File: config.mk
export PLATFORM = asap7
export DESIGN_NAME = dct_pipe_ctrl
export DESIGN_NICKNAME = d
export VERILOG_FILES = /design/src/rtl/dct_pkg.sv /design/src/rtl/dct_tag_pipe.sv /design/src/rtl/dct_pipe_ctrl.sv
export SDC_FILE = /design/constraint.sdc
export NUM_CORES = 1
export LEC_CHECK = 0
export ABC_CLOCK_PERIOD_IN_PS = 282
export BUFFER_PORTS_ARGS = -buffer_cell BUFx2_ASAP7_75t_R
export CAP_MARGIN = 20
export CORE_ASPECT_RATIO = 1.75
export CORE_MARGIN = 1.5
export CORE_UTILIZATION = 53
export CORNER = TC
export CTS_CLUSTER_DIAMETER = 5
export CTS_CLUSTER_SIZE = 10
export DETAILED_ROUTE_END_ITERATION = 8
export GPL_ROUTABILITY_DRIVEN = 0
export PLACE_DENSITY = 0.77
export SLEW_MARGIN = 25
export SYNTH_ARGS = -nofsm -noshare
export SYNTH_HDL_FRONTEND = slang
export SYNTH_HIERARCHICAL = 1
export SYNTH_MINIMUM_KEEP_SIZE = 0
export SYNTH_SLANG_ARGS = --single-unit
export TNS_END_PERCENT = 100
File: constraint.sdc
# times in ps, capacitances in fF
create_clock -name clk -period 282 [get_ports clk]
set_input_delay 28.2 -clock clk [delete_from_list [all_inputs] [get_ports clk]]
set_output_delay 28.2 -clock clk [all_outputs]
set_load 5 [all_outputs]
File: src/rtl/dct_pkg.sv
// Shared types and default latencies for the 8x8 2-D DCT pipeline sequencer.
package dct_pkg;

  typedef enum logic [1:0] {
    ST_IDLE   = 2'd0,
    ST_ACCEPT = 2'd1,
    ST_FLUSH  = 2'd2
  } state_t;

  typedef struct packed {
    logic       valid;
    logic [2:0] row;
  } tag_t;

  localparam int TAG_W       = 4;
  localparam int LAT_DEF     = 18;
  localparam int TP1_OFS_DEF = 9;
  localparam int DC_OFS_DEF  = 10;

  function automatic logic is_row0(input tag_t t);
    return t.valid && (t.row == 3'd0);
  endfunction

endpackage

File: src/rtl/dct_tag_pipe.sv
// Row-tag shift register with enable and fixed read taps (two mid taps plus the last stage).
module dct_tag_pipe #(
  parameter int DEPTH = 18,
  parameter int W     = 4,
  parameter int TAP_A = 8,
  parameter int TAP_B = 9
) (
  input  logic         clk,
  input  logic         reset,
  input  logic         en,
  input  logic [W-1:0] din,
  output logic [W-1:0] tap_a,
  output logic [W-1:0] tap_b,
  output logic [W-1:0] tap_last
);

  logic [DEPTH-1:0][W-1:0] sr;

  always_ff @(posedge clk) begin
    if (!reset) begin
      sr <= '0;
    end else if (en) begin
      sr[0] <= din;
      for (int i = 1; i < DEPTH; i++) begin
        sr[i] <= sr[i-1];
      end
    end
  end

  assign tap_a    = sr[TAP_A];
  assign tap_b    = sr[TAP_B];
  assign tap_last = sr[DEPTH-1];

endmodule

File: src/rtl/dct_pipe_ctrl.sv
// Sequencer for the 1-D DCT / TP0 / DCT / TP1 pipeline: handshake, global advance, start pulses, row tags.
// Optional performance counters (stall_cnt, gap_cnt) are built when DCT_PIPE_CTRL_PERF_EN is defined.
//
// state     | meaning
// ----------+--------------------------------------------------------------
// ST_IDLE   | no block row pending at input, pipeline empty
// ST_ACCEPT | mid-block (row_in != 0), or a new block starting while rows drain
// ST_FLUSH  | between blocks, rows still in flight, no input offered
module dct_pipe_ctrl
  import dct_pkg::*;
#(
  parameter int LAT     = LAT_DEF,
  parameter int TP1_OFS = TP1_OFS_DEF,
  parameter int DC_OFS  = DC_OFS_DEF,
  parameter int CNT_W   = 15
) (
  input  logic             clk,
  input  logic             reset,
  input  logic             in_valid,
  output logic             in_ready,
  input  logic             out_ready,
  output logic             out_valid,
  output logic [2:0]       out_row,
  output logic             out_last,
  output logic             pipe_en,
  output logic             tp0_start,
  output logic             tp1_start,
  output logic             dc_sel,
  output logic [1:0]       state,
  output logic [CNT_W-1:0] blk_in_cnt,
  output logic [CNT_W-1:0] blk_out_cnt
`ifdef DCT_PIPE_CTRL_PERF_EN
  ,
  output logic [15:0]      stall_cnt,
  output logic [15:0]      gap_cnt
`endif
);

  localparam int IF_W = $clog2(LAT + 1);

  tag_t            tag_in;
  tag_t            tag_tp1;
  tag_t            tag_dc;
  tag_t            tag_out;
  logic [2:0]      row_in;
  logic [IF_W-1:0] inflight;
  logic            adv_ok;
  logic            stall;
  logic            step;
  logic            in_fire;
  state_t          st;

  dct_tag_pipe #(
    .DEPTH (LAT),
    .W     (TAG_W),
    .TAP_A (TP1_OFS - 1),
    .TAP_B (DC_OFS - 1)
  ) u_tags (
    .clk      (clk),
    .reset    (reset),
    .en       (step),
    .din      (tag_in),
    .tap_a    (tag_tp1),
    .tap_b    (tag_dc),
    .tap_last (tag_out)
  );

  // A mid-block gap freezes everything: the transpose memories need contiguous rows.
  always_comb begin
    adv_ok       = in_valid || (row_in == 3'd0);
    stall        = tag_out.valid && !out_ready;
    step         = !stall && adv_ok && (in_valid || (inflight != '0));
    in_ready     = !stall;
    in_fire      = in_valid && in_ready && step;
    tag_in.valid = in_fire;
    tag_in.row   = row_in;
    pipe_en      = step;
    out_valid    = tag_out.valid && adv_ok;
    out_row      = tag_out.row;
    out_last     = out_valid && (tag_out.row == 3'd7);
    tp0_start    = in_fire && (row_in == 3'd0);
    tp1_start    = step && is_row0(tag_tp1);
    dc_sel       = step && is_row0(tag_dc);
  end

  always_comb begin
    st = ST_IDLE;
    if (row_in != 3'd0) begin
      st = ST_ACCEPT;
    end else if (inflight != '0) begin
      st = in_valid ? ST_ACCEPT : ST_FLUSH;
    end
  end

  assign state = st;

  always_ff @(posedge clk) begin
    if (!reset) begin
      row_in   <= 3'd0;
      inflight <= '0;
    end else if (step) begin
      if (in_fire) begin
        row_in <= row_in + 3'd1;
      end
      inflight <= inflight + IF_W'(in_fire) - IF_W'(tag_out.valid);
    end
  end

  always_ff @(posedge clk) begin
    if (!reset) begin
      blk_in_cnt  <= '0;
      blk_out_cnt <= '0;
    end else begin
      if (tp0_start) begin
        blk_in_cnt <= blk_in_cnt + CNT_W'(1);
      end
      if (out_valid && out_ready && out_last) begin
        blk_out_cnt <= blk_out_cnt + CNT_W'(1);
      end
    end
  end

`ifdef DCT_PIPE_CTRL_PERF_EN
  always_ff @(posedge clk) begin
    if (!reset) begin
      stall_cnt <= 16'd0;
      gap_cnt   <= 16'd0;
    end else begin
      if (stall && (stall_cnt != 16'hFFFF)) begin
        stall_cnt <= stall_cnt + 16'd1;
      end
      if ((st == ST_ACCEPT) && !in_valid && (gap_cnt != 16'hFFFF)) begin
        gap_cnt <= gap_cnt + 16'd1;
      end
    end
  end
`endif

endmodule
# Yosys cells after proc, flatten, opt, wreduce, memory -nomap -nowiden
# Index checks and enable logic that the tools add are counted.
[totals] output_inout_bits=42 elab_cells=55 ff_bits=110 input_bits=4
[op_classes] n_reduce_logical=24 n_addsub=5 n_eq_ne=1 muxes=3
[ops] op="$add A15 B1 Y15 const B" count=2
[ops] op="$logic_and A1 B1 Y1" count=14
[ops] op="$logic_not A3 Y1" count=3
[ops] op="$mux W2" count=3
[ops] op="$add A5 B1 Y5" count=1
[ops] op="$reduce_bool A5 Y1" count=1
[ops] op="$sub A5 B1 Y5" count=1
[ops] op="$add A3 B1 Y3 const B" count=1
[ops] op="$eq A3 B3 Y1 const B" count=1
[ops] op="$reduce_bool A3 Y1" count=1
[ops] op="$logic_not A1 Y1" count=2
[ops] op="$logic_or A1 B1 Y1" count=2
[ops] op="$reduce_and A2 Y1" count=1

# Logic depth before layout (Yosys ltp)
# Gate-level depths: netlist of the first run.
[depth] word_depth=8 depth_mapped=12 mapped_depth_nobuf=10

# By module
# The synthesis of the first run kept the hierarchy.
[modules_own_cells] mod="dct_tag_pipe" area_each_um2=42.530 n_inst=1 cells_each=323
[modules_own_cells] mod="dct_pipe_ctrl" area_each_um2=30.239 n_inst=1 cells_each=242

# Worst setup path before layout of the first run
# No wires, ideal clock.
[synth_path] path_kind="register -> register" startpoint="register inflight[1]" endpoint="register u_tags/sr[4] (netlist name)" synth_period_minus_slack_ps=340.7 arrival_ps=320.6 t_required_ps=261.9 setup_time_ps=20.1 path_stages_with_launch=9 setup_slack_ps=-58.7 cell_sequence="DFFHQNx1 > AND5x1 > NOR2x1 > OAI21x1 > INVx1 > BUFx12f > BUFx4f > NAND2x1 > OA211x2"
[synth_between] elab_chain_len=3
[synth_lines] element="start, declared" line_no="dct_pipe_ctrl.sv:46" text="logic [IF_W-1:0] inflight;"
[synth_lines] element="start signal, assigned" line_no="dct_pipe_ctrl.sv:105" text="inflight <= inflight + IF_W'(in_fire) - IF_W'(tag_out.valid);"
[synth_lines] element="$reduce_bool A5 Y1" line_no="dct_pipe_ctrl.sv:72" text="step = !stall && adv_ok && (in_valid || (inflight != '0));"
[synth_lines] element="$logic_or A1 B1 Y1" line_no="dct_pipe_ctrl.sv:72"
[synth_lines] element="$logic_and A1 B1 Y1" line_no="dct_pipe_ctrl.sv:72"
[synth_lines] element="net pipe_en" line_no="dct_pipe_ctrl.sv:25" text="output logic pipe_en,"
[synth_lines] element="end signal, assigned by index" line_no="dct_tag_pipe.sv:25" text="sr[i] <= sr[i-1];"
[synth_lines] element="end, declared" line_no="dct_tag_pipe.sv:17" text="logic [DEPTH-1:0][W-1:0] sr;"
# The timed path passes the listed nets, and every way through them passes these cells.
# A chain may end at the register's enable or synchronous reset.

# Worst setup path in the final report of the first run
[layout_path] startpoint="register inflight[2]" endpoint="output port dc_sel"
[layout_between] elab_chain_len=4
[layout_lines] element="$reduce_bool A5 Y1" line_no="dct_pipe_ctrl.sv:72"
[layout_lines] element="$logic_or A1 B1 Y1" line_no="dct_pipe_ctrl.sv:72"
[layout_lines] element="$logic_and A1 B1 Y1" line_no="dct_pipe_ctrl.sv:72"
[layout_lines] element="$logic_and A1 B1 Y1" line_no="dct_pipe_ctrl.sv:83" text="dc_sel = step && is_row0(tag_dc);"
[layout_lines] element="end, declared" line_no="dct_pipe_ctrl.sv:28" text="output logic dc_sel,"
# No other way between the ends.

==> key figures, run 1 <==
Outcome
  • Status: finished with violations
  • Failing checks: setup timing

Synthesis
  • Mapped cell area: 72.8 µm²
  • Flops & latches, synth: 110
  • Sequential area share after synthesis: 44.1%
  • Yosys cell types: 34
  • Simple-Gate Fraction of Synth Area: between 20% and 30%
  • Post-Synthesis Cells: 565
  • Largest family of logic cells by synthesized area: simple AND/OR/NAND/NOR gates
  • Mapped Nets: 570
  • Compound-Gate Fraction of Synth Area: 16.2%
  • Adder-Cell Fraction of Synth Area: 0.281%
  • Xor/xnor cell area share of the yosys netlist: 4.91%
  • Syn Area/Cell: between 0.1 and 0.15 µm²
  • Yosys warnings: 33

Clock network
  • CTS HTree Levels: 3
  • Root buf cell: BUFx4
  • Clock sink count: 110
  • Clock tree buffer depth: 2
  • Clock transition at path regs: 33 ps
  • Worst skew pair latency: a little under 70 ps
  • Num CTS Buffers: 9
  • CTS tree: done

Worst setup path
  • Critical Path Sink Type: output pin
  • Reg2reg start: u_tags/tap_last[3]$_SDFFE_PN0P_
  • Reg-to-Reg End: inflight[4]$_SDFFE_PN0P_
  • FF-to-FF setup slack: -38 ps
  • CP startpoint: inflight[2]$_SDFFE_PN0P_
  • Worst reg2reg path depth: 11
  • WP data arrival: just over 300 ps
  • Worst Path Max Fanout: 3
  • Worst EP required: between 200 and 300 ps
  • CP endpoint: dc_sel
  • Setup crit start kind: register
  • Critical path class: register to output pin

Timing
  • Peak Freq: 2990 MHz
  • Final setup margin: -52.1 ps
  • Slew headroom: 72.6%
  • Setup violators final: 73
  • Measured slew at the worst slew-check pin: 87.8 ps
  • Final hold violation count: 0
  • RSZ-0062 raised after global routing: yes
  • Clock skew: 5.71 ps
  • Pins Over Slew Limit: 0
  • Fin crit period: 334 ps
  • Final Cycle Share: 118%

Global routing
  • Pin count of the biggest net entering global routing: 52
  • Aggregate global routing overflow: 0
  • Gr usage total: 6.70%
  • Vias in the first global route: between 4k and 5k
  • Wire length of the first global-routing pass: 1.97 mm

Place
  • IO buf count: 45
  • Dpl ws: -26.9 ps
  • HPWL after DPL: 800 µm

Power and ir drop
  • VDD IR max: ~7600 µV
  • Total power: 2190 µW
  • Leak: 0.0859 µW
  • P per Cell Area: 24100 mW/mm²

Routing
  • Iter 0 DRT Violations: 177
  • DR DRC count: 0
  • Via count: 4769
  • Routed length per instance: between 1.5 and 2 µm
  • Vias/cell: 6.34
  • Final ANT Viol Nets: 0
  • WL final: 1.32 mm
  • Detailed Routing Iterations Pass 1: 2

Floorplan
  • Core ar.: around 130 µm²
  • Die area: 219 µm²
  • I/O pin count: 46
  • Die Height: 18.5 µm
  • Row count: 56
  • Die X: 11.9 µm
  • Initial Util: 54.7%

Finish
  • Layout net count: 640
  • Commonest non-fill, non-tap cell in the layout: INVx1
  • Layout cell share with drive strength beyond 1: 50.8%
  • Fillers: 608
  • Commonest cells after routing, fill and taps aside: INVx1 (110), DFFHQNx1 (109), OA211x2 (70)
  • Diodes inserted: 0
  • Layout area overhead: 25.1%

Run
  • Number of max-cap violations: 0

Hold path
  • Hold Crit Class: input port to register
## metal layers
layer  global-route usage (%)  up-vias  routed length (µm)
M1                          -     1944                   -
M2                       14.0     2569                 472
M3                       14.3      219                 725
M4                       1.76       33                  79
M5                       2.16        2                  32
M6                          0        2                   0
M7                      0.307        -                   6
## registers in the layout, summed over array words and instances (netlist names)
register and cells:
blk_in_cnt 15, blk_out_cnt 15, inflight 5, row_in 3, u_tags/sr 60, u_tags/tap_a 4, u_tags/tap_b 4, u_tags/tap_last 4
## where the power goes
| part | internal, µW | switching, µW | total, µW |
|---|---|---|---|
| combinational | 599 | 473 | 1070 |
| clock | 133 | 165 | 298 |
| sequential | 695 | 128 | 823 |
| total | 1430 | 765 | 2190 |
## timing repair
action | CTS | global route
hold buffers | 0 | 0
pin swaps | 7 | 78
gates cloned | 1 | 13
gates resized for setup | 36 | 96
setup buffers | 12 | 3
setup endpoints to repair | 66 | 81
## kinds of logic (layout without fill, tap and decap cells)
| logic type | count (synthesis) | in the layout |
|---|---|---|
| adder cells (fa/ha/maj) | 1 | 1 |
| AND/OR/NAND/NOR | 171 | 171 |
| AO/OA/AOI/OAI | 102 | 102 |
| buffers and inverters | 159 | 234 |
| XOR/XNOR | 22 | 22 |
| flip-flops | 110 | 110 |
## cell usage after synthesis
library cell | number | area, µm²
AND2x2 | 26 | 2.27
AND3x1 | 16 | 1.40
AND3x2 | 1 | 0.102
AND4x1 | 5 | 0.510
AND5x1 | 2 | 0.233
AO211x2 | 1 | 0.233
AO21x1 | 5 | 0.437
AOI21x1 | 2 | 0.233
BUFx12f | 2 | 0.525
BUFx2 | 25 | 1.82
BUFx3 | 2 | 0.175
BUFx4f | 11 | 1.28
BUFx6f | 3 | 0.437
DFFHQNx1 | 110 | 32.1
FAx1 | 1 | 0.204
INVx1 | 114 | 4.99
INVx2 | 1 | 0.0583
INVx4 | 1 | 0.0875
NAND2x1 | 73 | 6.39
NAND3x1 | 2 | 0.321
NOR2x1 | 9 | 0.787
NOR3x1 | 1 | 0.160
OA211x2 | 70 | 8.16
OA21x2 | 11 | 1.12
OA222x2 | 2 | 0.350
OAI21x1 | 11 | 1.28
OR2x2 | 5 | 0.437
OR3x1 | 12 | 1.05
OR4x1 | 11 | 1.12
OR4x2 | 1 | 0.117
OR5x1 | 7 | 0.816
XNOR2x1 | 3 | 0.525
XNOR2x2 | 18 | 2.89
XOR2x2 | 1 | 0.160
## how the worst min path moves through the flow
stage / startpoint / endpoint / cells after the start
CTS: reset / blk_out_cnt[6]$_SDFFE_PN0P_ / 2
floorplan: reset / u_tags/sr[67]$_SDFFE_PN0P_ / 1
finish: reset / blk_out_cnt[6]$_SDFFE_PN0P_ / 2
detailed placement: blk_out_cnt[13]$_SDFFE_PN0P_ / blk_out_cnt[13]$_SDFFE_PN0P_ / 1
global placement: blk_out_cnt[13]$_SDFFE_PN0P_ / blk_out_cnt[13]$_SDFFE_PN0P_ / 1
global route: reset / blk_out_cnt[6]$_SDFFE_PN0P_ / 2
## layout make-up
| cell class | instances | area (µm²) | area share (%) |
|---|---|---|---|
| well taps | 112 | 3.27 | 3.59 |
| clock buffers | 12 | 1.76 | 1.94 |
| inverters | 116 | 5.25 | 5.77 |
| flip-flops and latches | 110 | 32.1 | 35.2 |
| clock inverters | 4 | 1.08 | 1.19 |
| repair buffers | 102 | 12.3 | 13.5 |
| multi-input cells | 296 | 35.3 | 38.8 |
## through the flow
stage                     hold slack, ps  TNS (ps)  cells  util, %  area [µm²]
final                               9.26     -1353    752     68.4        91.0
after global routing                6.30     -1849    752     68.4        91.0
after CTS                           5.13      -226    736     63.2        84.2
after detailed placement            59.0      -200    708     58.8        78.3
after global placement              57.1     -99.0    708     58.8        78.3
after floorplan                     49.0     -2662    565        -        72.8
## critical path: stages (launching register included)
cell and delay, ps:
DFFHQNx1 65, AND5x2 39, NOR2x1 16, OAI21x1 14
BUFx3 23, OR5x1 45, INVx1 11, BUFx3 23
Power figures use the tool's default switching activity.
==> inputs of run 2 (changes only) <==
- PLACE_DENSITY: 0.77 -> 0.76
- SYNTH_HIERARCHICAL: 1 -> default
- SYNTH_MINIMUM_KEEP_SIZE: 0 -> default
==> run 2 against run 1 <==
  * The flow still finishes with violations (setup timing)
  * Final cell count is 0.53% higher
  * Register-to-register slack better by 29 ps
  * Total power decreased by 15%
  * Combinational power decreased by 23%
  * Via count rose by 2.0%
  * Flip-flop and latch count unchanged
  * Utilization is 8.1 points lower
  * Clock-buffer cell count grew 1
  * Synthesized area increased by 4.1%
  * Critical path type unchanged
==> key figures, run 2 <==
Outcome
  • Status: finished with violations
  • Failing checks: setup timing

Routing
  • Wire length on M4: 57 µm
  • Via count: just under 5k
  • Routed length per instance: 1.69 µm
  • Final ANT Viol Nets: 0
  • DR DRC count: 0
  • Vias/cell: ~6.4
  • DR WL M3: 698 µm
  • WL final: 1.28 mm
  • Iter 0 DRT Violations: 99
  • Wl on M2: 494 µm
  • Detailed Routing Iterations Pass 1: 2

Synthesis
  • Post-synth top flop: DFFHQNx1
  • Top-count cell post-synth: OA21x2
  • Commonest cells post-synth: OA21x2 (143), INVx1 (116), DFFHQNx1 (110)
  • Flops & latches, synth: 110
  • Yosys warnings: 1
  • Mapped cell area: 75.8 µm²
  • Yosys cell types: 33
  • Syn Area/Cell: 0.131 µm²
  • Ys async rst share: 0%
  • Post-Synthesis Cells: 580
  • Sequential area share after synthesis: 42.3%
  • Mapped Nets: 585
  • Synth top area share: 42.3%
  • Largest cells by area after synthesis: DFFHQNx1 (42%), OA21x2 (19%), INVx1 (6.7%), AO31x2 (3.7%), AND3x1 (2.4%)
  • Area leader, netlist: DFFHQNx1

Floorplan
  • Die area: 227 µm²
  • Row count: 58
  • Die Height: 18.8 µm
  • Die X: 12.0 µm
  • Initial Util: between 50% and 60%
  • I/O pin count: 46
  • Core ar.: 141 µm²

Clock network
  • Root buf cell: BUFx4
  • Clock sink count: 110
  • Worst skew pair latency: 66 ps
  • CTS HTree Levels: 3
  • Clock transition at path regs: about 30 ps
  • Clock tree buffer depth: 2
  • Num CTS Buffers: 9
  • CTS tree: done

Worst setup path
  • CP max stage cell: DFFHQNx1
  • Setup crit start kind: register
  • WP data arrival: around 270 ps
  • Worst Path Max Fanout: 6
  • Worst-path cell chain: AND5x2, OA31x2, INVx4, AND5x2, BUFx6f
  • Critical path class: register to output pin
  • Critical Path Sink Type: output pin
  • Worst path most repeated cell: AND5x2
  • Worst EP required: 254 ps
  • Slowest cell delay on critical path: between 60 and 70 ps

Timing
  • Setup violators final: 6
  • Hold WS: about 19 ps
  • Peak Freq: 3330 MHz
  • Pins Over Slew Limit: 0
  • Measured slew at the worst slew-check pin: 104 ps
  • Slew headroom: 67.4%
  • Final hold violation count: 0
  • RSZ-0062 raised after global routing: yes
  • Clock skew: 5.59 ps
  • Setup TNS Final: -77.2 ps
  • Final setup margin: -18.2 ps
  • Fin crit period: roughly 300 ps
  • Final Cycle Share: 106%

Finish
  • Largest register by flop count: u_tags.sr
  • Diodes inserted: 0
  • Layout area overhead: 12.4%
  • Layout net count: 641
  • Largest register FFs: 60
  • Layout cell share with drive strength beyond 1: 47.2%
  • Commonest cells after routing, fill and taps aside: OA21x2 (143), INVx1 (115), DFFHQNx1 (107)
  • Registers with the most flip-flops: u_tags.sr (60), blk_in_cnt (15), blk_out_cnt (15)
  • Post-route cell area: approximately 85 µm²
  • Commonest non-fill, non-tap cell in the layout: OA21x2

Global routing
  • Aggregate global routing overflow: 0
  • Pin count of the biggest net entering global routing: 59
  • Wire length of the first global-routing pass: 2.15 mm
  • Gr usage total: 6.84%
  • Vias in the first global route: 4779

Power and ir drop
  • VDD IR max: 7890 µV
  • P per Cell Area: 21800 mW/mm²
  • Leak: 0.0786 µW

Run
  • Number of max-cap violations: 0

Place
  • Placement Cell Area: 80.9 µm²
  • HPWL after DPL: 882 µm
  • IO buf count: 45

Hold path
  • Hold Crit Class: input port to register
[run 2: cell count changes after synthesis, moves of 6 or more]
cell,previous run,this run
OA21x2,11,143
AO31x2,0,12
NAND2x1,73,12
AND5x1,2,8
AND2x2,26,12
OR3x1,12,19
BUFx4f,11,3
OA211x2,70,7
XNOR2x2,18,3
BUFx3,2,10
[run 2: worst max-delay path, delay by kind of cell (launching register included)]
kind                   cells  cell delay, ps
AO/OA/AOI/OAI              1              36
AND/OR/NAND/NOR            2              70
buffers and inverters      2              34
flip-flops                 1              63
[run 2: layout make-up]
type,count,area (µm²)
clock inverters,2,0.146
inverters,117,5.19
well taps,116,3.38
flip-flops and latches,110,32.1
clock buffers,13,1.71
multi-input cells,310,34.6
fillers,730,56.0
repair buffers,88,8.06
[run 2: what timing repair did]
item	4_1_cts	5_1_grt
hold buffers	0	1
resized for setup	21	6
setup buffers	12	4
hold endpoints to repair	0	2
endpoints found under the setup margin	9	9
pin swaps	11	5
[run 2: path summary, 6_finish.rpt]
path | start | slack (ps) | cells after the start | endpoint
max | inflight[3]$_SDFFE_PN0P_ | -18 | 5 | tp1_start
min | reset | 19 | 3 | blk_out_cnt[8]$_SDFFE_PN0P_
max reg2reg | u_tags.tap_last[3]$_SDFFE_PN0P_ | -9 | 8 | inflight[2]$_SDFFE_PN0P_
min reg2reg | u_tags.sr[67]$_SDFFE_PN0P_ | 50 | 1 | u_tags.tap_last[3]$_SDFFE_PN0P_
[run 2: power breakdown]
part           internal [µW]  switching (µW)
Combinational            424             405
Sequential               712            52.9
Clock                    118             144
Total                   1250             602
[run 2: per-layer routing]
metal  share of wire (%)  global-route usage [%]  vias to the layer above
M1                     -                       -                     2028
M7                     0                       0                        -
M5                   2.4                    2.01                        0
M4                   4.4                    1.54                       32
M6                     0                       0                        0
M3                    54                    15.4                      136
M2                    39                    13.9                     2667
[run 2: metrics by stage]
step	util (%)	power, µW	worst slack (ps)	std cells
2_1_floorplan	-	1500	0.735	580
3_3_place_gp	57.3	1530	0.784	724
3_5_place_dp	57.3	1540	-4.84	724
4_1_cts	59.9	1850	-17.6	751
5_1_grt	60.3	1920	-25.6	756
6_report	60.3	1860	-18.2	756
[run 2: cells by family after synthesis]
kind of cell | count (synthesis) | synth area share, %
xor+xnor | 4 | 0.846
buf+inv | 160 | 12.4
compound gates | 191 | 28.7
fa+ha+maj | 1 | 0.269
simple gates | 114 | 15.5
flops | 110 | 42.3
==> inputs of run 3 (changes only) <==
--- a/constraint.sdc
+++ b/constraint.sdc
@@ -4,2 +4,2 @@
 set_output_delay 28.2 -clock clk [all_outputs]
-set_load 5 [all_outputs]
+set_load 10 [all_outputs]
==> run 3 against run 2 <==
  * The flow still finishes with violations (setup timing)
  * Cell area increased by 2.8%
  * Via count increased by 2.2%
  * Sequential power about the same
  * Clock power increased by 9.9%
  * Combinational power increased by 19%
  * Utilization increased by 1.7 points
  * Critical path depth increased by 4
  * Total power increased by 9.9%
==> key figures, run 3 (synthesized netlist as in run 2, its figures left out) <==
Power and ir drop
  • Sw Pwr: 680 µW
  • Switching Share: ~33%
  • Sequential power share: 37.6%
  • Pint: about 1400 µW
  • Comb pwr share: around 48%
  • VDD IR max: approximately 7300 µV
  • Leak: ~0.083 µW
  • Proportion of power drawn by the clock network: 14.1%
  • P per Cell Area: 23300 mW/mm²

Floorplan
  • Die Height: 18.8 µm
  • Row count: 58
  • Die X: approximately 12 µm
  • Initial Util: 53.7%
  • Core ar.: between 100 and 150 µm²
  • I/O pin count: 46
  • Die area: 227 µm²

Worst setup path
  • Family with the most delay on the worst path: simple AND/OR/NAND/NOR gates
  • Worst path bufs/invs: 2
  • Worst EP required: 336 ps
  • Worst Path Max Fanout: 3
  • Slowest cell delay on critical path: 68 ps
  • CP max stage cell: DFFHQNx1
  • Reg-to-Reg End: inflight[4]$_SDFFE_PN0P_
  • CP startpoint: u_tags.tap_last[3]$_SDFFE_PN0P_
  • Critical path class: register to register
  • WP data arrival: 361 ps
  • Reg2reg start: u_tags.tap_last[3]$_SDFFE_PN0P_
  • Setup crit start kind: register
  • Critical Path Sink Type: register
  • Worst path most repeated cell: AND3x1
  • Worst reg2reg path depth: 9
  • Worst-path cell chain: BUFx3, BUFx6f, OR2x2, AND3x1, FAx1, OR4x1, OA21x2, OAI21x1, AND3x1
  • FF-to-FF setup slack: -25 ps

Timing
  • Measured slew at the worst slew-check pin: 95.6 ps
  • Pins Over Slew Limit: 0
  • Slew headroom: 70.1%
  • Hold WS: 10.5 ps
  • Final Cycle Share: 109%
  • Fin crit period: roughly 310 ps
  • RSZ-0062 raised after global routing: yes
  • Final hold violation count: 0
  • Peak Freq: about 3300 MHz
  • Clock skew: 5.53 ps
  • Setup violators final: 7
  • Final setup margin: -25.2 ps

Global routing
  • Wire length of the first global-routing pass: 2.12 mm
  • Pin count of the biggest net entering global routing: a little over 80
  • Gr usage total: 6.79%
  • Aggregate global routing overflow: 0
  • Vias in the first global route: roughly 4.7k

Hold path
  • Worst hold path endpoint: blk_out_cnt[13]$_SDFFE_PN0P_
  • Hold Crit Class: input port to register
  • Worst hold stages: 3
  • Hold Startpoint: reset

Finish
  • Registers with the most flip-flops: u_tags.sr (60), blk_in_cnt (15), blk_out_cnt (15)
  • Layout area overhead: 15.6%
  • Largest register by flop count: u_tags.sr
  • Post-Layout Cell Count: 761
  • Diodes inserted: 0
  • Commonest non-fill, non-tap cell in the layout: OA21x2
  • Largest register FFs: 60
  • Layout cell share with drive strength beyond 1: roughly 48%
  • Commonest cells after routing, fill and taps aside: OA21x2 (143), INVx1 (113), DFFHQNx1 (108)
  • Layout net count: about 650

Routing
  • Routed length per instance: 1.74 µm
  • DR DRC count: 0
  • Via count: slightly below 5k
  • Iter 0 DRT Violations: 113
  • WL final: approximately 1.3 mm
  • Final ANT Viol Nets: 0
  • Vias/cell: between 6 and 7
  • Detailed Routing Iterations Pass 1: 2

Clock network
  • Num CTS Buffers: 9
  • Clock transition at path regs: 32 ps
  • Clock tree buffer depth: 2
  • CTS tree: done
  • Root buf cell: BUFx4
  • Worst skew pair latency: 68 ps
  • Clock sink count: 110
  • CTS HTree Levels: 3

Place
  • HPWL after DPL: 835 µm
  • Cells after DPL: 720
  • IO buf count: 45

Outcome
  • Failing checks: setup timing
  • Status: finished with violations

Run
  • Number of max-cap violations: 0
[run 3: cell count changes in the layout (fill, tap and decap cells not counted), sizes merged]
cell  previous run  this run
INV            119       121
BUF            101       104
[run 3: layout make-up]
cell class | instances | area (µm²)
Sequential cell | 110 | 32.1
Inverter | 117 | 5.22
Multi-Input combinational cell | 310 | 34.6
Clock buffer | 13 | 1.79
Fill cell | 687 | 53.6
Timing Repair Buffer | 91 | 10.1
Timing Repair inverter | 1 | 0.0583
Tap cell | 116 | 3.38
Clock inverter | 3 | 0.350
[run 3: worst reg2reg max path, delay by kind of cell (launching register included)]
kind	cells	stage delay (ps)
adders and majority gates	1	32
DFF	1	68
and+or+nand+nor	4	117
buffers and inverters	2	44
AOI/OAI and AO/OA	2	33
[run 3: worst max path at each step]
| stage | endpoint | slack, ps | depth (start not counted) |
|---|---|---|---|
| after floorplan | dc_sel | -5 | 7 |
| after global placement | inflight[4]$_SDFFE_PN0P_ | -0.6 | 7 |
| after detailed placement | inflight[4]$_SDFFE_PN0P_ | -4 | 7 |
| after CTS | tp1_start | -25 | 5 |
| after global routing | tp1_start | -33 | 5 |
| final | inflight[4]$_SDFFE_PN0P_ | -25 | 9 |
[run 3: timing repair]
item | 4_1_cts | 5_1_grt
pin swaps | 32 | 6
setup endpoints to repair | 9 | 83
gates resized for setup | 27 | 10
endpoints found under the hold margin | 4 | 0
setup buffers | 14 | 5
hold buffers | 1 | 0
cloned | 2 | 5
[run 3: per-stage QoR]
stage	total power [µW]	utilization (%)	area [µm²]	setup TNS [ps]	worst slack, ps
after floorplan	1550	-	76.0	-9.15	-4.58
after global placement	1570	57.4	81.0	-0.596	-0.596
after detailed placement	1580	57.4	81.0	-3.52	-3.52
after CTS	1950	60.6	85.5	-299	-25.0
after global routing	2100	62.0	87.6	-180	-33.2
final	2040	62.0	87.6	-115	-25.2
[run 3: layer usage]
layer	wire (µm)	track usage, %	vias to the layer above
M5	24	1.69	0
M4	70	1.92	32
M1	-	-	2037
M3	708	14.7	156
M7	0	0	-
M2	521	14.5	2745
M6	0	0	0
[run 3: power groups by stage]
stage	logic, µW	registers, µW	clock network, µW
3_5_place_dp	788	793	0
4_1_cts	895	767	291
5_1_grt	1030	773	302
3_3_place_gp	784	791	0
2_1_floorplan	758	789	0
6_report	985	767	288
